This design was run with a modified .lib file in place of the original IHP SG13G2 PDK's. Gate delays, capacitances and power were changed (see the excerpt below), so these are not the results of the original IHP SG13G2. The PDK's .lef, .gds and wire RC files are unchanged.

`src/rtl/fetch_pkg.sv`:
```
// Shared types and constants for the instruction-fetch sequencer.
// Imported by fetch_ctrl and fetch_skid_buf.
package fetch_pkg;

    localparam int PC_W = 32;
    localparam logic [PC_W-1:0] PC_STEP = 32'd4;
    localparam logic [31:0] NOP_INSTR = 32'h0000_0013;

    typedef enum logic [1:0] {
        IDLE,
        RUN,
        STALL
    } fetch_state_t;

    typedef struct packed {
        logic [PC_W-1:0] pc;
        logic [31:0]     instr;
    } fetch_ent_t;

endpackage

```
`src/rtl/fetch_skid_buf.sv`:
```
// Two-entry fall-through skid buffer holding {pc, instr} between ROM and decode.
// Ports: clk, rst_n, flush; in_valid/in_pc/in_instr/in_ready; out_valid/out_ready/out_pc/out_instr.
module fetch_skid_buf
    import fetch_pkg::*;
(
    input  logic            clk,
    input  logic            rst_n,
    input  logic            flush,
    input  logic            in_valid,
    input  logic [PC_W-1:0] in_pc,
    input  logic [31:0]     in_instr,
    output logic            in_ready,
    output logic            out_valid,
    input  logic            out_ready,
    output logic [PC_W-1:0] out_pc,
    output logic [31:0]     out_instr
);

    fetch_ent_t ent_q [2];
    fetch_ent_t in_ent;
    fetch_ent_t head;
    logic [1:0] cnt_q;
    logic [1:0] cnt_d;
    logic [1:0] wp;
    logic       pop_s;
    logic       byp;
    logic       wr;

    assign in_ent = '{pc: in_pc, instr: in_instr};

    // An empty buffer passes the arriving word straight through.
    assign byp   = (cnt_q == 2'd0) & in_valid & out_ready;
    assign pop_s = (cnt_q != 2'd0) & out_ready;
    assign wr    = in_valid & ~byp;
    assign cnt_d = cnt_q - {1'b0, pop_s} + {1'b0, wr};
    assign wp    = cnt_q - {1'b0, pop_s};

    // Credit: room for one more word next cycle even if decode stalls.
    assign in_ready = (cnt_d <= 2'd1);

    assign head      = (cnt_q != 2'd0) ? ent_q[0] : in_ent;
    assign out_valid = (cnt_q != 2'd0) | in_valid;
    assign out_pc    = head.pc;
    assign out_instr = head.instr;

    always_ff @(posedge clk) begin
        if (!rst_n) begin
            cnt_q    <= 2'd0;
            ent_q[0] <= '{pc: '0, instr: NOP_INSTR};
            ent_q[1] <= '{pc: '0, instr: NOP_INSTR};
        end else begin
            cnt_q <= flush ? 2'd0 : cnt_d;
            if (pop_s) begin
                ent_q[0] <= ent_q[1];
            end
            if (wr) begin
                ent_q[wp[0]] <= in_ent;
            end
        end
    end

endmodule

```
`src/rtl/fetch_ctrl.sv`:
```
// Instruction-fetch sequencer: owns the PC, drives the ROM, pairs words with PCs.
// Ports: clk, rst_n, fetch_en, redirect_valid/redirect_pc, rom_addr, rom_instr,
//        out_valid/out_ready/out_instr/out_pc, misalign_err.
// Define FETCH_SKID_EN to insert a 2-entry skid buffer before decode.
module fetch_ctrl
    import fetch_pkg::*;
#(
    parameter int              ADDR_W   = 10,
    parameter logic [PC_W-1:0] RESET_PC = 32'h0000_0000
) (
    input  logic              clk,
    input  logic              rst_n,
    input  logic              fetch_en,
    input  logic              redirect_valid,
    input  logic [PC_W-1:0]   redirect_pc,
    output logic [ADDR_W-1:0] rom_addr,
    input  logic [31:0]       rom_instr,
    output logic              out_valid,
    input  logic              out_ready,
    output logic [31:0]       out_instr,
    output logic [PC_W-1:0]   out_pc,
    output logic              misalign_err
);

    fetch_state_t    state_q;
    fetch_state_t    state_d;
    logic [PC_W-1:0] pc_q;
    logic [PC_W-1:0] resp_pc_q;
    logic            resp_v_q;
    logic            err_q;
    logic            issue;
    logic            hold;
    logic            keep_resp;

`ifdef FETCH_SKID_EN
    logic sk_space;

    fetch_skid_buf u_skid (
        .clk       (clk),
        .rst_n     (rst_n),
        .flush     (redirect_valid),
        .in_valid  (resp_v_q),
        .in_pc     (resp_pc_q),
        .in_instr  (rom_instr),
        .in_ready  (sk_space),
        .out_valid (out_valid),
        .out_ready (out_ready),
        .out_pc    (out_pc),
        .out_instr (out_instr)
    );

    // Every response lands in the buffer; issue waits for buffer room.
    assign hold      = ~sk_space;
    assign keep_resp = 1'b0;
    assign rom_addr  = pc_q[ADDR_W+1:2];
`else
    // Back-pressure holds the response and re-reads the same ROM word.
    assign hold      = resp_v_q & ~out_ready;
    assign keep_resp = hold;
    assign rom_addr  = hold ? resp_pc_q[ADDR_W+1:2] : pc_q[ADDR_W+1:2];
    assign out_valid = resp_v_q;
    assign out_pc    = resp_pc_q;
    assign out_instr = rom_instr;
`endif

    assign misalign_err = err_q;

    always_comb begin
        state_d = state_q;
        issue   = 1'b0;
        unique case (state_q)
            IDLE: begin
                if (fetch_en && !hold) begin
                    issue   = 1'b1;
                    state_d = RUN;
                end
            end
            RUN, STALL: begin
                if (hold) begin
                    state_d = STALL;
                end else if (fetch_en) begin
                    issue   = 1'b1;
                    state_d = RUN;
                end else begin
                    state_d = IDLE;
                end
            end
            default: state_d = IDLE;
        endcase
        // Redirect squashes everything and restarts from IDLE.
        if (redirect_valid) begin
            issue   = 1'b0;
            state_d = IDLE;
        end
    end

    always_ff @(posedge clk) begin
        if (!rst_n) begin
            state_q   <= IDLE;
            pc_q      <= RESET_PC;
            resp_pc_q <= RESET_PC;
            resp_v_q  <= 1'b0;
            err_q     <= 1'b0;
        end else begin
            state_q <= state_d;
            if (redirect_valid) begin
                pc_q     <= {redirect_pc[PC_W-1:2], 2'b00};
                resp_v_q <= 1'b0;
                if (redirect_pc[1:0] != 2'b00) begin
                    err_q <= 1'b1;
                end
            end else if (issue) begin
                pc_q      <= pc_q + PC_STEP;
                resp_v_q  <= 1'b1;
                resp_pc_q <= pc_q;
            end else if (!keep_resp) begin
                resp_v_q <= 1'b0;
            end
        end
    end

endmodule
```
`config.mk`:
```
export PLATFORM = ihp-sg13g2
export DESIGN_NAME = fetch_ctrl
export DESIGN_NICKNAME = d
export VERILOG_FILES = /design/src/rtl/fetch_pkg.sv /design/src/rtl/fetch_skid_buf.sv /design/src/rtl/fetch_ctrl.sv
export SDC_FILE = /design/constraint.sdc
export NUM_CORES = 1
export LEC_CHECK = 0
export BUFFER_PORTS_ARGS = -buffer_cell sg13g2_buf_4
export CORE_ASPECT_RATIO = 1.2
export CORE_UTILIZATION = 50
export CTS_BUF_LIST = sg13g2_buf_8
export DETAILED_ROUTE_END_ITERATION = 8
export GPL_ROUTABILITY_DRIVEN = 0
export LIB_FILES = /design/modified/sg13g2_stdcell_typ_1p20V_25C.lib
export PLACE_DENSITY = 0.92
export SLEW_MARGIN = 5
export SYNTH_ARGS = -nofsm -noshare
export SYNTH_HDL_FRONTEND = slang
export SYNTH_SLANG_ARGS = --single-unit
```
`constraint.sdc`:
```
create_clock -name clk -period 1.5 [get_ports clk]
set_clock_uncertainty 0.05 [all_clocks]
set_input_delay 0 -clock clk [delete_from_list [all_inputs] [get_ports clk]]
set_output_delay 0 -clock clk [all_outputs]
set_load 0.01 [all_outputs]
```
`ihp-sg13g2_excerpts/config.mk`:
```
# From ihp-sg13g2/config.mk (excerpt)
# A value set with ?= is a default, which the design's own settings replace.
export DONT_USE_CELLS += \
sg13g2_lgcp_1 \
sg13g2_sighold \
sg13g2_slgcp_1 \
sg13g2_dfrbp_2
export IO_PLACER_V ?= Metal2
export IO_PLACER_H ?= Metal3
export CORE_MARGIN ?= 17.5
export PLACE_DENSITY ?= 0.65
export MIN_ROUTING_LAYER    ?= Metal2
export MAX_ROUTING_LAYER    ?= Metal5
```
`ihp-sg13g2_excerpts/tech.lef`:
```
# From ihp-sg13g2/lef/sg13g2_tech.lef (excerpt)
LAYER Metal2
  TYPE ROUTING ;
  DIRECTION VERTICAL ;
  PITCH 0.48 ;
  WIDTH 0.20 ;
END Metal2
LAYER Metal3
  TYPE ROUTING ;
  DIRECTION HORIZONTAL ;
  PITCH 0.42 ;
  WIDTH 0.20 ;
END Metal3
LAYER Metal4
  TYPE ROUTING ;
  DIRECTION VERTICAL ;
  PITCH 0.48 ;
  WIDTH 0.20 ;
END Metal4
LAYER Metal5
  TYPE ROUTING ;
  DIRECTION HORIZONTAL ;
  PITCH 0.42 ;
  WIDTH 0.20 ;
END Metal5
# From ihp-sg13g2/lef/sg13g2_stdcell.lef (excerpt)
SITE CoreSite
  CLASS CORE ;
  SIZE 0.48 BY 3.78 ;
END CoreSite
```
`ihp-sg13g2_excerpts/setRC.tcl`:
```
# From ihp-sg13g2/setRC.tcl (excerpt)
# Resistance in kohm and capacitance in pF, per um of wire. Final timing uses extracted values instead.
set_layer_rc -layer Metal2 -resistance 2.53519E-03 -capacitance 1.69121E-04
set_layer_rc -layer Metal3 -resistance 1.54329E-03 -capacitance 1.82832E-04
set_layer_rc -layer Metal4 -resistance 6.31424E-04 -capacitance 1.66454E-04
set_layer_rc -layer Metal5 -resistance 6.84051E-04 -capacitance 8.57431E-05
set_wire_rc -signal -resistance 2.07259E-03 -capacitance 1.73072E-04
set_wire_rc -clock -resistance 2.48603E-03 -capacitance 1.44812E-04
```
`ihp-sg13g2_excerpts/modified/cells.lib`:
```
/* modified .lib: these are not the original PDK's values */
/* Excerpt of the modified library that the flow read. Cells: for some kinds of gate, the type with
   the most total area after synthesis (run 1). Some cells of the worst setup path after synthesis
   (run 1) are included. Some of that path's arcs have their delay table, with only the index points
   near the path's slews and loads. Of an arc's conditions, only those that set its delay on the
   path are kept. Further tables are examples, with their first few index points only. Everything
   else is left out. */
/* /design/modified/sg13g2_stdcell_typ_1p20V_25C.lib (modified) */
library (sg13g2_stdcell_typ_1p20V_25C) {
  delay_model : table_lookup;
  capacitive_load_unit (1,pf);
  leakage_power_unit : "1pW";
  time_unit : "1ns";
  voltage_unit : "1V";
  input_threshold_pct_fall : 50;
  input_threshold_pct_rise : 50;
  nom_voltage : 1.2;
  output_threshold_pct_fall : 50;
  output_threshold_pct_rise : 50;
  slew_lower_threshold_pct_fall : 20;
  slew_lower_threshold_pct_rise : 20;
  slew_upper_threshold_pct_fall : 80;
  slew_upper_threshold_pct_rise : 80;
  power_lut_template (POWER_7x7ds1) {
    variable_1 : input_transition_time;
    variable_2 : total_output_net_capacitance;
  }
  lu_table_template (TIMING_DELAY_7x7ds1) {
    variable_1 : input_net_transition;
    variable_2 : total_output_net_capacitance;
  }
  power_lut_template (passive_POWER_7x1ds1) {
    variable_1 : input_transition_time;
  }
  cell (sg13g2_a21oi_1) {
    area : 9.072;
    cell_leakage_power : 151.11;
    pin (Y) {
      direction : "output";
      function : "!((A1*A2)+B1)";
      max_capacitance : 0.3;
      timing () {
        related_pin : "A1";
        timing_sense : negative_unate;
        timing_type : combinational;
        cell_rise (TIMING_DELAY_7x7ds1) {
          index_1 ("0.0186, 0.0966");
          index_2 ("0.001, 0.0234");
          values ( \
            "0.0347135, 0.13224", \
            "0.0537594, 0.15626" \
          );
        }
      }
    }
    pin (A1) {
      direction : "input";
      capacitance : 0.00358656;
      rise_capacitance : 0.00355324;
      fall_capacitance : 0.00361988;
    }
    pin (A2) {
      direction : "input";
      capacitance : 0.00362889;
      rise_capacitance : 0.00368403;
      fall_capacitance : 0.00357376;
    }
    pin (B1) {
      direction : "input";
      capacitance : 0.00342517;
      rise_capacitance : 0.00350907;
      fall_capacitance : 0.00334127;
    }
  }
  cell (sg13g2_and2_1) {
    area : 9.072;
    cell_leakage_power : 170.636;
    pin (X) {
      direction : "output";
      function : "(A*B)";
      max_capacitance : 0.3;
    }
    pin (A) {
      direction : "input";
      capacitance : 0.00254256;
      rise_capacitance : 0.00254437;
      fall_capacitance : 0.00254074;
    }
    pin (B) {
      direction : "input";
      capacitance : 0.00253612;
      rise_capacitance : 0.0025895;
      fall_capacitance : 0.00248274;
    }
  }
  cell (sg13g2_and4_2) {
    area : 16.3296;
    pin (X) {
      direction : "output";
      function : "(A*B*C*D)";
      max_capacitance : 0.6;
      timing () {
        related_pin : "C";
        timing_sense : positive_unate;
        timing_type : combinational;
        cell_rise (TIMING_DELAY_7x7ds1) {
          index_1 ("0.0186, 0.0966");
          index_2 ("0.001, 0.0468");
          values ( \
            "0.164102, 0.26281", \
            "0.193103, 0.292539" \
          );
        }
      }
    }
    pin (A) {
      direction : "input";
      capacitance : 0.00237367;
      rise_capacitance : 0.00236495;
      fall_capacitance : 0.0023824;
    }
    pin (B) {
      direction : "input";
      capacitance : 0.00249258;
      rise_capacitance : 0.00253172;
      fall_capacitance : 0.00245345;
    }
    pin (C) {
      direction : "input";
      capacitance : 0.00249039;
      rise_capacitance : 0.00253879;
      fall_capacitance : 0.00244199;
    }
    pin (D) {
      direction : "input";
      capacitance : 0.0024971;
      rise_capacitance : 0.00255491;
      fall_capacitance : 0.00243929;
    }
  }
  cell (sg13g2_buf_1) {
    area : 7.2576;
    cell_leakage_power : 227.253;
    pin (X) {
      direction : "output";
      function : "A";
      max_capacitance : 0.3;
      internal_power () {
        related_pin : "A";
        rise_power (POWER_7x7ds1) {
          index_1 ("0.0186, 0.0966");
          index_2 ("0.001, 0.0234");
          values ( \
            "0.00657158, 0.00704308", \
            "0.00625951, 0.00664598" \
          );
        }
      }
    }
    pin (A) {
      direction : "input";
      capacitance : 0.00271607;
      rise_capacitance : 0.00275128;
      fall_capacitance : 0.00268086;
    }
  }
  cell (sg13g2_buf_4) {
    area : 14.5152;
    pin (X) {
      direction : "output";
      function : "A";
      max_capacitance : 1.2;
      timing () {
        related_pin : "A";
        timing_sense : positive_unate;
        timing_type : combinational;
        cell_fall (TIMING_DELAY_7x7ds1) {
          index_1 ("0.0186, 0.0966, 0.174, 0.3294");
          index_2 ("0.001, 0.0936, 0.156");
          values ( \
            "0.0593224, 0.120314, 0.153956", \
            "0.0948528, 0.156802, 0.190594", \
            "0.118299, 0.18223, 0.215991", \
            "0.151662, 0.220195, 0.254073" \
          );
        }
      }
    }
    pin (A) {
      direction : "input";
      capacitance : 0.00444258;
      rise_capacitance : 0.00463104;
      fall_capacitance : 0.00425413;
    }
  }
  cell (sg13g2_dfrbpq_1) {
    area : 48.9888;
    cell_leakage_power : 612.619;
    pin (Q) {
      direction : "output";
      function : "IQ";
      max_capacitance : 0.3;
      timing () {
        related_pin : "CLK";
        timing_sense : non_unate;
        timing_type : rising_edge;
        cell_rise (TIMING_DELAY_7x7ds1) {
          index_1 ("0.0186, 0.0966");
          index_2 ("0.001, 0.0234");
          values ( \
            "0.123486, 0.175029", \
            "0.153168, 0.205165" \
          );
        }
      }
    }
    pin (CLK) {
      direction : "input";
      capacitance : 0.00373907;
      rise_capacitance : 0.00400862;
      fall_capacitance : 0.00342459;
      internal_power () {
        rise_power (passive_POWER_7x1ds1) {
          index_1 ("0.0186, 0.0966, 0.174");
          values ( \
            "0.0187796, 0.0181228, 0.0181677" \
          );
        }
      }
    }
    pin (D) {
      direction : "input";
      capacitance : 0.00191649;
      rise_capacitance : 0.00190287;
      fall_capacitance : 0.00193012;
    }
    pin (RESET_B) {
      direction : "input";
      capacitance : 0.00686699;
      rise_capacitance : 0.0068804;
      fall_capacitance : 0.00685581;
    }
    ff (IQ,IQN) {
      clear : "RESET_B'";
      clocked_on : "CLK";
      next_state : "D";
    }
  }
  cell (sg13g2_inv_1) {
    area : 5.4432;
    cell_leakage_power : 141.127;
    pin (Y) {
      direction : "output";
      function : "!(A)";
      max_capacitance : 0.3;
      timing () {
        related_pin : "A";
        timing_sense : negative_unate;
        timing_type : combinational;
        cell_rise (TIMING_DELAY_7x7ds1) {
          index_1 ("0.0186, 0.0966, 0.174");
          index_2 ("0.001, 0.0234");
          values ( \
            "0.0213873, 0.0882928", \
            "0.0414267, 0.132474", \
            "0.0514377, 0.167471" \
          );
        }
      }
    }
    pin (A) {
      direction : "input";
      capacitance : 0.00398576;
      rise_capacitance : 0.00405769;
      fall_capacitance : 0.00391384;
    }
  }
  cell (sg13g2_mux2_1) {
    area : 18.144;
    cell_leakage_power : 532.092;
    pin (X) {
      direction : "output";
      function : "(!S*A0)+(S*A1)";
      max_capacitance : 0.3;
      internal_power () {
        related_pin : "S";
        rise_power (POWER_7x7ds1) {
          index_1 ("0.0186, 0.0966, 0.174");
          index_2 ("0.001, 0.0234");
          values ( \
            "0.0110737, 0.011538", \
            "0.0109622, 0.011403", \
            "0.0109242, 0.0112786" \
          );
        }
      }
    }
    pin (A0) {
      direction : "input";
      capacitance : 0.00358691;
      rise_capacitance : 0.00364168;
      fall_capacitance : 0.00353212;
    }
    pin (A1) {
      direction : "input";
      capacitance : 0.00372115;
      rise_capacitance : 0.0037757;
      fall_capacitance : 0.00366659;
    }
    pin (S) {
      direction : "input";
      capacitance : 0.0065149;
      rise_capacitance : 0.0065746;
      fall_capacitance : 0.0064552;
    }
  }
  cell (sg13g2_mux2_2) {
    area : 19.9584;
    pin (X) {
      direction : "output";
      function : "(!S*A0)+(S*A1)";
      max_capacitance : 0.6;
      timing () {
        related_pin : "S";
        timing_sense : negative_unate;
        timing_type : combinational;
        when : "(A0 * !A1)";
        cell_fall (TIMING_DELAY_7x7ds1) {
          index_1 ("0.0966, 0.174");
          index_2 ("0.001, 0.0468");
          values ( \
            "0.150787, 0.212287", \
            "0.167407, 0.228755" \
          );
        }
      }
    }
    pin (A0) {
      direction : "input";
      capacitance : 0.00357598;
      rise_capacitance : 0.0036269;
      fall_capacitance : 0.00352505;
    }
    pin (A1) {
      direction : "input";
      capacitance : 0.0037091;
      rise_capacitance : 0.0037602;
      fall_capacitance : 0.003658;
    }
    pin (S) {
      direction : "input";
      capacitance : 0.00650441;
      rise_capacitance : 0.00656429;
      fall_capacitance : 0.00644452;
    }
  }
  cell (sg13g2_nand3_1) {
    area : 9.072;
    cell_leakage_power : 165.651;
    pin (Y) {
      direction : "output";
      function : "!(A*B*C)";
      max_capacitance : 0.3;
      timing () {
        related_pin : "C";
        timing_sense : negative_unate;
        timing_type : combinational;
        cell_fall (TIMING_DELAY_7x7ds1) {
          index_1 ("0.0186, 0.0966");
          index_2 ("0.001, 0.0234");
          values ( \
            "0.0577226, 0.194438", \
            "0.0837218, 0.226001" \
          );
        }
      }
    }
    pin (A) {
      direction : "input";
      capacitance : 0.00359971;
      rise_capacitance : 0.00364467;
      fall_capacitance : 0.00355475;
    }
    pin (B) {
      direction : "input";
      capacitance : 0.00376186;
      rise_capacitance : 0.00389364;
      fall_capacitance : 0.00363009;
    }
    pin (C) {
      direction : "input";
      capacitance : 0.00372396;
      rise_capacitance : 0.00387531;
      fall_capacitance : 0.00357261;
    }
  }
  cell (sg13g2_nor4_1) {
    area : 10.8864;
    cell_leakage_power : 167.6;
    pin (Y) {
      direction : "output";
      function : "!(A+B+C+D)";
      max_capacitance : 0.3;
    }
    pin (A) {
      direction : "input";
      capacitance : 0.00316595;
      rise_capacitance : 0.00312954;
      fall_capacitance : 0.00320236;
    }
    pin (B) {
      direction : "input";
      capacitance : 0.00318318;
      rise_capacitance : 0.0031735;
      fall_capacitance : 0.00319285;
    }
    pin (C) {
      direction : "input";
      capacitance : 0.00315067;
      rise_capacitance : 0.00316534;
      fall_capacitance : 0.00313599;
    }
    pin (D) {
      direction : "input";
      capacitance : 0.00300255;
      rise_capacitance : 0.00309993;
      fall_capacitance : 0.00290517;
    }
  }
  cell (sg13g2_nor4_2) {
    area : 21.7728;
    pin (Y) {
      direction : "output";
      function : "!(A+B+C+D)";
      max_capacitance : 0.6;
      timing () {
        related_pin : "C";
        timing_sense : negative_unate;
        timing_type : combinational;
        cell_rise (TIMING_DELAY_7x7ds1) {
          index_1 ("0.0186, 0.0966, 0.174");
          index_2 ("0.001, 0.0468, 0.078");
          values ( \
            "0.0860002, 0.344516, 0.517891", \
            "0.108255, 0.369071, 0.542971", \
            "0.123215, 0.391902, 0.566027" \
          );
        }
      }
    }
    pin (A) {
      direction : "input";
      capacitance : 0.00610441;
      rise_capacitance : 0.00603389;
      fall_capacitance : 0.00617492;
    }
    pin (B) {
      direction : "input";
      capacitance : 0.00606019;
      rise_capacitance : 0.0060418;
      fall_capacitance : 0.00607857;
    }
    pin (C) {
      direction : "input";
      capacitance : 0.00601238;
      rise_capacitance : 0.00604216;
      fall_capacitance : 0.00598261;
    }
    pin (D) {
      direction : "input";
      capacitance : 0.00586601;
      rise_capacitance : 0.0060618;
      fall_capacitance : 0.00567022;
    }
  }
  cell (sg13g2_o21ai_1) {
    area : 9.072;
    cell_leakage_power : 136.771;
    pin (Y) {
      direction : "output";
      function : "!((A1+A2)*B1)";
      max_capacitance : 0.3;
      timing () {
        related_pin : "B1";
        timing_sense : negative_unate;
        timing_type : combinational;
        when : "(!A1 * A2)";
        cell_rise (TIMING_DELAY_7x7ds1) {
          index_1 ("0.0186, 0.0966, 0.174");
          index_2 ("0.001, 0.0234");
          values ( \
            "0.0241144, 0.095554", \
            "0.0459926, 0.135476", \
            "0.0575113, 0.168774" \
          );
        }
      }
    }
    pin (A1) {
      direction : "input";
      capacitance : 0.00370871;
      rise_capacitance : 0.0038106;
      fall_capacitance : 0.00360681;
    }
    pin (A2) {
      direction : "input";
      capacitance : 0.00367466;
      rise_capacitance : 0.00388029;
      fall_capacitance : 0.00346903;
    }
    pin (B1) {
      direction : "input";
      capacitance : 0.00353059;
      rise_capacitance : 0.00362958;
      fall_capacitance : 0.0034316;
    }
  }
  cell (sg13g2_tiehi) {
    area : 7.2576;
    cell_leakage_power : 81.2925;
    pin (L_HI) {
      direction : "output";
      function : "1";
    }
  }
  cell (sg13g2_xnor2_1) {
    area : 14.5152;
    cell_leakage_power : 401.22;
    pin (Y) {
      direction : "output";
      function : "!(A^B)";
      max_capacitance : 0.3;
      timing () {
        related_pin : "A";
        timing_sense : non_unate;
        timing_type : combinational;
        cell_rise (TIMING_DELAY_7x7ds1) {
          index_1 ("0.0186, 0.0966");
          index_2 ("0.001, 0.0234");
          values ( \
            "0.0478686, 0.164045", \
            "0.0721053, 0.192353" \
          );
        }
      }
    }
    pin (A) {
      direction : "input";
      capacitance : 0.00539692;
      rise_capacitance : 0.00542878;
      fall_capacitance : 0.00536506;
    }
    pin (B) {
      direction : "input";
      capacitance : 0.00488478;
      rise_capacitance : 0.00490523;
      fall_capacitance : 0.00486433;
    }
  }
}
```
# results with the modified .lib
## Yosys cells after proc, flatten, opt, wreduce, memory -nomap -nowiden

Cells that the tools add are included.

- Register bits after elaboration: 68
- Output and inout bits: 76
- Logic and storage cells: 38

- Equality and inequality tests: 4
- Add/subtract/negate cells: 1
- Bitwise logic cells: 4
- Reductions and logical operators: 9
- Multiplexer cells: 14

Operator list:

| kind | count |
|---|---|
| 32-bit two-way mux | 2 |
| 32-bit by 3-bit adder with 32-bit output, second input constant | 1 |
| 10-bit two-way mux | 1 |
| 1-bit two-way mux | 7 |
| 2-bit two-way mux | 2 |
| 2-bit inequality test, second input constant | 2 |
| 2-bit one-hot mux with 2 select lines | 1 |
| 2-bit AND reduction | 2 |
| 2-bit nonzero test | 2 |
| 2-bit OR reduction | 2 |
| 1-bit inverter | 3 |
| 2-bit by 1-bit == test with 1-bit output, second input constant | 1 |
| 2-bit == test, second input constant | 1 |
| 2-bit logical NOT | 1 |
| 1-bit one-hot mux with 2 select lines | 1 |
| 1-bit bitwise AND | 1 |
| 1-bit logical AND | 1 |
| 1-bit logical NOT | 1 |

## Longest topological paths before layout

Gate-level depths: netlist (run 1).

- Depth after elaboration: 9
- Gate-level depth with buffers: 7
- Depth with buffers taken out: 5

## Worst setup path after synthesis (run 1)

Ideal clock, no wire load.

- Kind: reg2reg
- From: reg pc_q[11]
- To: reg pc_q[29]
- Library setup time: 0.100 ns
- Setup slack: 0.376 ns
- Arrival: 0.974 ns
- Buffers on the path: 1
- Cell stages (with the launch flop): 7
- Path through: dfrbpq_1 > and4_2 > nand3_1 > buf_4 > nor4_2 > mux2_2 > o21ai_1

- Longest elaborated chain between the ends: 3

RTL lines:

| element | RTL line | RTL |
|---|---|---|
| start, declared | fetch_ctrl.sv:27 | `logic [PC_W-1:0] pc_q;` |
| start signal, assigned | fetch_ctrl.sv:107 | `pc_q <= {redirect_pc[PC_W-1:2], 2'b00};` |
| start signal, assigned | fetch_ctrl.sv:113 | `pc_q <= pc_q + PC_STEP;` |
| 32-bit by 3-bit adder with 32-bit output | fetch_ctrl.sv:113 |  |
| 32-bit two-way mux | fetch_ctrl.sv:112 | `end else if (issue) begin` |
| 32-bit two-way mux | fetch_ctrl.sv:106 | `if (redirect_valid) begin` |

Every way passes these cells. The select of a mux whose other input is x is not followed.
A chain may end at the register's enable or synchronous reset.

## Worst setup path after layout (run 1)

- From: reg pc_q[10]
- To: reg pc_q[21]

The elaborated chain is that of the path after synthesis.

## Cells and area after synthesis (run 1), for the excerpt's cell types

Instances and area:

| cell type | count | area (um2) |
|---|---|---|
| dfrbpq_1 | 64 | 3135.3 |
| mux2_1 | 31 | 562.5 |
| buf_1 | 47 | 341.1 |
| a21oi_1 | 34 | 308.4 |
| and2_1 | 32 | 290.3 |
| o21ai_1 | 30 | 272.2 |
| xnor2_1 | 18 | 261.3 |
| nand3_1 | 20 | 181.4 |
| buf_4 | 7 | 101.6 |
| nor4_1 | 8 | 87.1 |
| mux2_2 | 3 | 59.9 |
| inv_1 | 8 | 43.5 |
| nor4_2 | 2 | 43.5 |
| and4_2 | 1 | 16.3 |
| tiehi | 1 | 7.3 |
| types not in the excerpt (15) | 70 | 733.0 |
| all cells | 376 | 6444.7 |

## Slew, load and delay along the worst setup path after synthesis (run 1)

Ideal clock, no wire load.

- Kind: reg2reg
- Clock arrival at the launching flip-flop: 0.0000 ns

Arcs:

| cell type | pins | edge in and out | slew at the input (ns) | output load (pF) | arc delay (ns) |
|---|---|---|---|---|---|
| dfrbpq_1 | CLK->Q | rise->rise | 0.0000 | 0.0190 | 0.1577 |
| and4_2 | C->X | rise->rise | 0.0681 | 0.0156 | 0.2141 |
| nand3_1 | C->Y | rise->fall | 0.0667 | 0.0102 | 0.1316 |
| buf_4 | A->X | fall->fall | 0.1148 | 0.0334 | 0.1222 |
| nor4_2 | C->Y | fall->rise | 0.0407 | 0.0115 | 0.1515 |
| mux2_2 | S->X | rise->fall | 0.1543 | 0.0034 | 0.1664 |
| o21ai_1 | B1->Y | fall->rise | 0.0296 | 0.0019 | 0.0302 |

- Arrival: 0.9738 ns
- Data required time: 1.3499 ns
- Setup slack: 0.3762 ns

# results with the modified .lib
==> flow_summary.json, run 1 <==
{
  "outcome": "complete, but fails checks",
  "violations": "fanout limit",
  "final-max-slew-violation-count": 0,
  "final_cell_mix": "buf_4, dlygate4sd3_1, dfrbpq_1, tiehi, buf_1",
  "ys_warn_count": 1,
  "tns_ns": 0,
  "drt_iter0_drc": 224,
  "rrSetupSlack_ns": 0.13,
  "rsz0062_at_grt": "no",
  "coreArea_sq_um": 12480,
  "r2r_start": "pc_q[10]",
  "dp_hpwl_um": 10390,
  "synthesis.area_sq_um": 6445,
  "nets": 655,
  "ys_seq_area_share_pct": 48.65,
  "syn_area_per_cell_sq_um": 17.14,
  "final_common_cell": "buf_4",
  "clk_pin_slew_worst_paths_ns": 0.03,
  "timing.rr.end": "pc_q[21]",
  "syn_inst": 376,
  "rr_worst_depth": 6,
  "path_max_fanout": 8,
  "multi_input_area_sq_um": 2738,
  "crit_type": "register to register",
  "cts_buffers": 17,
  "dieArea_sq_um": 22090,
  "power.leakage_nw": 451.7,
  "grtUsageTotal_pct": 9.704,
  "min_to": "pc_q[5]",
  "diodes": 0,
  "area_growth_pct": 44.93,
  "ctsResizeCount": 0,
  "drive_above_1_share_pct": 18.15,
  "use_metal4_pct": 0.1044,
  "fillCellCount": 496,
  "fmax_mhz": 728.2,
  "htreeDepth": 4,
  "io_buffers": 78,
  "remaining_drc_errors": 0,
  "start_kind": "register",
  "cts.sink_count": 64,
  "critical_path_arrival_ns": 1.45,
  "cp_data_required_time_ns": 1.58,
  "overflow": 0,
  "wl_um": 15520,
  "drv_fanout": 1,
  "place_area_sq_um": 7809,
  "clk_latency_ns": 0.23,
  "fin_crit_sh_pct": 91.55,
  "fin_util_pct": 74.83,
  "crit_family": "simple AND/OR/NAND/NOR gates",
  "slew_headroom_pct": 87.90,
  "maxCapViolCount": 0,
  "ant_nets": 0,
  "cp-end-kind": "register",
  "synth_ff_type": "dfrbpq_1",
  "grt_first_pass_wirelength_um": 23950,
  "tightest_slew_ns": 0.3035,
  "first_global_vias": 3367,
  "taps": 0,
  "whs_ns": 0.02125,
  "ios": 145,
  "global_route.usage.metal3_pct": 12.91,
  "synth_cell_types": 30,
  "hp-class": "input port to register",
  "design_power_total_mw": 6.186,
  "antenna_found_initial": 0,
  "routed_via_density": 5.628,
  "critPathBufInv": 1,
  "grt_max_degree": 17,
  "max_stage_delay_ns": 0.24,
  "cts_tree": "built",
  "drtPass1Iterations": 4,
  "grtUsagemetal2_pct": 27.67,
  "power.density_nw_per_um2": 662.3,
  "post-route-min-period_ns": 1.373,
  "wl_per_cell_um": 26.58,
  "setup_viol": 0,
  "vias": 3287,
  "crit_slowest_cell": "nand3_1",
  "hold_path.startpoint": "fetch_en",
  "clockBufferDepth": 2,
  "hold_path_depth": 5,
  "seq_area_sq_um": 3135,
  "busiest_layer": "Metal2",
  "die_x_um": 138.6,
  "start_util_pct": 51.63,
  "ir_drop_mv": 6.604,
  "fp-row-count": 32,
  "hold_viol": 0,
  "fin_area_sq_um": 9341,
  "path_cells": "and4_2 -> nand3_1 -> buf_1 -> nor4_1 -> xnor2_1 -> a21oi_1",
  "clock-root-buffer": "buf_8",
  "fp.dieH_um": 159.4,
  "synth_seq_cells": 64
}
## routing by layer
metal   vias up  wire (um)
Metal3      123       5819
Metal1     1671          -
Metal4        2        796
Metal5        -         16
Metal2     1491       8891
## power breakdown
part / switching (mW) / total [mW] / internal (mW)
Combinational: 0.220 / 0.550 / 0.330
Sequential: 0.0575 / 4.15 / 4.09
Clock: 0.544 / 1.49 / 0.947
Total: 0.821 / 6.19 / 5.36
## timing repair
action	in CTS	in global routing
setup buffers	0	4
hold buffers	67	0
setup endpoints to repair	0	2
hold endpoints to repair	66	0
## sequential cells by signal, summed over array words and instances (netlist names)
signal,cells
out_pc,30
pc_q,30
state_q,2
misalign_err,1
out_valid,1
## cells by family after synthesis
kind of cell | after synthesis | share of synthesized area [%]
AOI/OAI and AO/OA | 64 | 9.009
xor gates and xnor gates | 28 | 6.306
buffers and inverters | 68 | 8.643
DFF | 64 | 48.65
muxes | 34 | 9.657
other | 2 | 0.2252
and+or+nand+nor | 116 | 17.51
## cell usage after synthesis (2+ instances only)
| cell type | number | area (sq um) |
|---|---|---|
| o21ai_1 | 30 | 272.2 |
| nand4_1 | 11 | 119.8 |
| buf_4 | 7 | 101.6 |
| buf_2 | 4 | 36.29 |
| and3_1 | 6 | 76.20 |
| and2_1 | 32 | 290.3 |
| and4_1 | 3 | 43.55 |
| xor2_1 | 10 | 145.2 |
| dfrbpq_1 | 64 | 3135 |
| xnor2_1 | 18 | 261.3 |
| nand2_1 | 17 | 123.4 |
| nor2_1 | 5 | 36.29 |
| nand3_1 | 20 | 181.4 |
| a21oi_1 | 34 | 308.4 |
| buf_1 | 47 | 341.1 |
| mux2_2 | 3 | 59.88 |
| nor3_1 | 7 | 63.50 |
| inv_1 | 8 | 43.55 |
| nor4_2 | 2 | 43.55 |
| nor4_1 | 8 | 87.09 |
| mux2_1 | 31 | 562.5 |
## layout make-up
type,instances,area share [%]
repair buffers,186,27.12
inverters,9,0.5828
clock buffers,17,4.293
tie cells,66,5.128
flip-flops and latches,64,33.57
multi-input cells,242,29.31
## tightest hold or removal path, delay by kind of cell
| kind | cells | cell delay [ns] |
|---|---|---|
| compound gates | 1 | 0.06 |
| xor+xnor | 1 | 0.06 |
| buf+inv | 1 | 0.07 |
| simple gates | 2 | 0.08 |
## metrics by stage
stage	instances	worst slack, ns
3_3_place_gp	496	0.2278
3_5_place_dp	496	0.1434
2_1_floorplan	440	0.3762
6_report	584	0.1267
5_1_grt	584	0.05012
4_1_cts	580	0.09247
## worst max path at each step
stage	from	to	slack, ns	depth (start not counted)
5_1_grt	pc_q[11]	pc_q[19]	0.05	6
3_5_place_dp	pc_q[11]	pc_q[21]	0.14	6
6_report	pc_q[10]	pc_q[21]	0.13	6
4_1_cts	out_ready	pc_q[2]	0.09	8
2_1_floorplan	pc_q[11]	pc_q[29]	0.38	6
3_3_place_gp	pc_q[11]	pc_q[22]	0.23	6
No activity file was read; power rests on OpenSTA's default activity.
==> run 2, diff against run 1 <==
CTS_BUF_LIST = sg13g2_buf_4 sg13g2_buf_8 sg13g2_buf_16   (was sg13g2_buf_8)
# results with the modified .lib
==> flow_summary.json, run 2 (synthesis gave the netlist of run 1 again) <==
{
  "start_kind": "register",
  "tightest_slew_ns": 0.3693,
  "path_max_fanout": 7,
  "place_area_sq_um": 7809,
  "fmax_mhz": 699.4,
  "wl_per_cell_um": 30.38,
  "grtUsageTotal_pct": 11.26,
  "setup_viol": 0,
  "drtPass1Iterations": 4,
  "vias": 3690,
  "power.density_nw_per_um2": 734.2,
  "cp_data_required_time_ns": 1.83,
  "post-route-min-period_ns": 1.430,
  "grt_max_degree": 17,
  "nets": 679,
  "fp-row-count": 32,
  "cts_buffers": 17,
  "cts_tree": "built",
  "critical_path_arrival_ns": 1.75,
  "place_worst_setup_slack_ns": 0.1434,
  "final_cell_mix": "dlygate4sd3_1, buf_4, dfrbpq_1, tiehi, buf_1",
  "design_power_total_mw": 7.387,
  "tns_ns": 0,
  "first_global_vias": 3647,
  "routed_via_density": 6.069,
  "ant_nets": 0,
  "drt_iter0_drc": 331,
  "wl_um": 18470,
  "ir_drop_mv": 7.927,
  "fin_area_sq_um": 10060,
  "die_x_um": 138.6,
  "dp_hpwl_um": 10390,
  "overflow": 0,
  "fillCellCount": 411,
  "clk_latency_ns": 0.48,
  "cts.sink_count": 64,
  "start_util_pct": 51.63,
  "final-max-slew-violation-count": 0,
  "io_buffers": 78,
  "clock-root-buffer": "buf_4",
  "dieArea_sq_um": 22090,
  "multi_input_area_sq_um": 2742,
  "area_growth_pct": 56.11,
  "maxCapViolCount": 0,
  "antenna_found_initial": 0,
  "hp-class": "input port to register",
  "fp.dieH_um": 159.4,
  "final_common_cell": "dlygate4sd3_1",
  "outcome": "complete, but fails checks",
  "coreArea_sq_um": 12480,
  "ios": 145,
  "slew_headroom_pct": 85.27,
  "grt_first_pass_wirelength_um": 27600,
  "power.leakage_nw": 437.0,
  "fin_crit_sh_pct": 95.32,
  "clk_pin_slew_worst_paths_ns": 0.04,
  "hold_viol": 0,
  "crit_type": "register to register",
  "cp-end-kind": "register",
  "fin_util_pct": 80.60,
  "taps": 0,
  "drv_fanout": 1,
  "setup_ws_ns": 0.07025,
  "clockBufferDepth": 2,
  "seq_area_sq_um": 3135,
  "htreeDepth": 4,
  "drive_above_1_share_pct": 18.59,
  "diodes": 0,
  "violations": "fanout limit",
  "remaining_drc_errors": 0
}
-- run 2: cell count changes in the layout (fill, tap and decap cells not counted), sizes merged --
| cell | change |
|---|---|
| buf | +3 |
| dlygate4sd3 | +21 |
-- run 2: final cells by class --
cell class	count	share of cell area (%)
multi-input combinational	242	27.25
timing repair buffer	210	28.93
clock buffer	17	7.358
tie	66	4.761
sequential	64	31.16
inverter	9	0.5410
-- run 2: layer usage --
| layer | up-vias | global-route usage (%) | routed length [um] |
|---|---|---|---|
| Metal5 | - | 0 | 0 |
| Metal4 | 0 | 1.441 | 1807 |
| Metal3 | 242 | 14.21 | 6826 |
| Metal2 | 1729 | 31.83 | 9837 |
| Metal1 | 1719 | - | - |
-- run 2: critical path, cell delays in order, from the launching register on --
cell,delay [ns]
dfrbpq_1,0.20
and4_1,0.22
nand3_1,0.10
buf_1,0.17
nor4_2,0.26
nand4_1,0.21
nand3_1,0.11
-- run 2: power breakdown --
part / internal, mW / switching, mW
clock: 1.90 / 0.739
sequential: 4.08 / 0.0618
combinational: 0.369 / 0.241
total: 6.34 / 1.04
-- run 2: path summary, 6_finish.rpt --
check	cells past startpoint	slack [ns]	start	to
worst min register to register	2	0.20	misalign_err	misalign_err
worst min-delay path	3	0.01	rst_n	pc_q[3]
worst max register to register	6	0.07	pc_q[13]	pc_q[31]
worst max-delay path	6	0.07	pc_q[13]	pc_q[31]
-- run 2: repair_timing --
action	CTS	global route
hold buffers	88	0
endpoints found under the hold margin	93	0
pin swaps	0	1
setup buffers	0	7
resized for setup	1	5
endpoints found under the setup margin	1	16
-- run 2: through the flow --
step	instances	hold WS (ns)
6_report	608	0.01347
5_1_grt	608	0.007927
4_1_cts	601	0.001622
3_5_place_dp	496	-0.04996
3_3_place_gp	496	-0.04996
2_1_floorplan	440	0.01357
==> run 3, diff against run 2 <==
--- a/constraint.sdc
+++ b/constraint.sdc
@@ -4,2 +4,2 @@
 set_output_delay 0 -clock clk [all_outputs]
-set_load 0.01 [all_outputs]
+set_load 0.1 [all_outputs]
# results with the modified .lib
==> flow_summary.json, run 3 (synthesis gave the netlist of run 1 again) <==
{
  "remaining_drc_errors": 0,
  "critical_path_arrival_ns": 1.79,
  "fp-row-count": 32,
  "path_cells": "nand2b_2 -> and3_2 -> buf_1 -> nand3_1 -> xor2_1 -> a21oi_1 -> dlygate4sd3_1",
  "grtUsageTotal_pct": 11.40,
  "drt_iter0_drc": 340,
  "overflow": 0,
  "taps": 0,
  "ios": 145,
  "rrSetupSlack_ns": 0.04,
  "min_to": "pc_q[25]",
  "p_sw_mw": 1.337,
  "io_buffers": 78,
  "drtPass1Iterations": 5,
  "start_util_pct": 51.63,
  "hold_path.startpoint": "redirect_pc[25]",
  "clk_latency_ns": 0.48,
  "routed_via_density": 6.011,
  "clock-root-buffer": "buf_4",
  "setup_ws_ns": 0.04031,
  "violations": "fanout limit",
  "final-max-slew-violation-count": 0,
  "seqPwrFrac_pct": 53.8,
  "nets": 685,
  "clock_power_share_pct": 34.4,
  "drv_fanout": 1,
  "max_stage_delay_ns": 0.36,
  "hp-class": "input port to register",
  "antenna_found_initial": 0,
  "fin_crit_sh_pct": 97.31,
  "rr_worst_depth": 7,
  "final_cell_mix": "dlygate4sd3_1, buf_4, dfrbpq_1, tiehi, buf_1",
  "timing.rr.end": "pc_q[8]",
  "outcome": "complete, but fails checks",
  "grt_max_degree": 17,
  "power.internal_mw": 6.356,
  "crit_type": "register to register",
  "clk_pin_slew_worst_paths_ns": 0.04,
  "r2r_start": "out_valid",
  "slew_headroom_pct": 83.41,
  "htreeDepth": 4,
  "first_global_vias": 3694,
  "power.density_nw_per_um2": 758.0,
  "power.leakage_nw": 437.4,
  "post-route-min-period_ns": 1.460,
  "rsz0062_at_grt": "no",
  "setup_viol": 0,
  "path_max_fanout": 7,
  "hold_viol": 0,
  "cp_data_required_time_ns": 1.83,
  "fp.dieH_um": 159.4,
  "drive_above_1_share_pct": 18.40,
  "tns_ns": 0,
  "maxCapViolCount": 0,
  "wl_um": 18450,
  "start_kind": "register",
  "clockBufferDepth": 2,
  "cts_tree": "built",
  "area_growth_pct": 57.49,
  "pwr-share-comb_pct": 11.8,
  "fmax_mhz": 685.1,
  "cp-end-kind": "register",
  "coreArea_sq_um": 12480,
  "ant_nets": 0,
  "place_worst_setup_slack_ns": 0.1703,
  "hold_path_depth": 4,
  "final_common_cell": "dlygate4sd3_1",
  "tightest_slew_ns": 0.4160,
  "vias": 3691,
  "dp_hpwl_um": 10100,
  "crit_slowest_cell": "dlygate4sd3_1",
  "sw_frac_of_total_pct": 17.38,
  "wl_per_cell_um": 30.04,
  "diodes": 0,
  "cts.sink_count": 64,
  "dieArea_sq_um": 22090,
  "ir_drop_mv": 6.549,
  "die_x_um": 138.6,
  "cts_buffers": 17,
  "grt_first_pass_wirelength_um": 27850
}
## run 3: power by group through the flow
stage	Clock, mW	Combinational [mW]	Sequential, mW
final	2.64	0.909	4.14
after detailed placement	0	0.543	4.18
after floorplan	0	0.464	4.25
after global routing	2.74	0.946	4.15
after global placement	0	0.535	4.17
after CTS	2.63	0.878	4.14
## run 3: layout make-up
cell class	count	area, sq um
clock buffers	17	740.3
flip-flops and latches	64	3135
fillers	397	2333
tie cells	66	479.0
inverters	9	54.43
repair buffers	216	2988
multi-input cells	242	2752
## run 3: layer usage
metal	GRT usage [%]	vias up	wire length (um)
Metal1	-	1731	-
Metal2	32.08	1770	10090
Metal3	14.75	190	6989
Metal4	1.128	0	1370
Metal5	0	-	0
## run 3: per-stage QoR
step	power (mW)	instance area (sq um)	hold slack [ns]	std cells	util, %
floorplan	4.714	6909	0.04153	440	-
global placement	4.705	7802	-0.04960	495	62.50
detailed placement	4.719	7802	-0.04960	495	62.50
CTS	7.646	10030	0.0005815	603	80.36
global route	7.836	10150	0.004100	614	81.31
finish	7.694	10150	0.01518	614	81.31
## run 3: worst max-delay path by stage
stage,from,end,cells after the start
after floorplan,out_valid,rom_addr[7],3
after global placement,pc_q[11],pc_q[22],6
after detailed placement,pc_q[11],pc_q[21],6
after CTS,out_valid,rom_addr[9],4
after global routing,state_q[0],pc_q[8],7
final,out_valid,pc_q[8],7
## run 3: critical path, delay by kind of cell (launching register included)
| family | cells | cell delay [ns] |
|---|---|---|
| flip-flops | 1 | 0.18 |
| XOR/XNOR | 1 | 0.11 |
| AND/OR/NAND/NOR | 3 | 0.45 |
| AO/OA/AOI/OAI | 1 | 0.07 |
| buffers and inverters | 2 | 0.50 |
## run 3: what timing repair did
action | CTS | global route
gates resized for setup | 1 | 5
endpoints found under the setup margin | 5 | 10
pin swaps | 0 | 2
setup buffers | 0 | 10
hold buffers | 91 | 1
endpoints found under the hold margin | 93 | 1
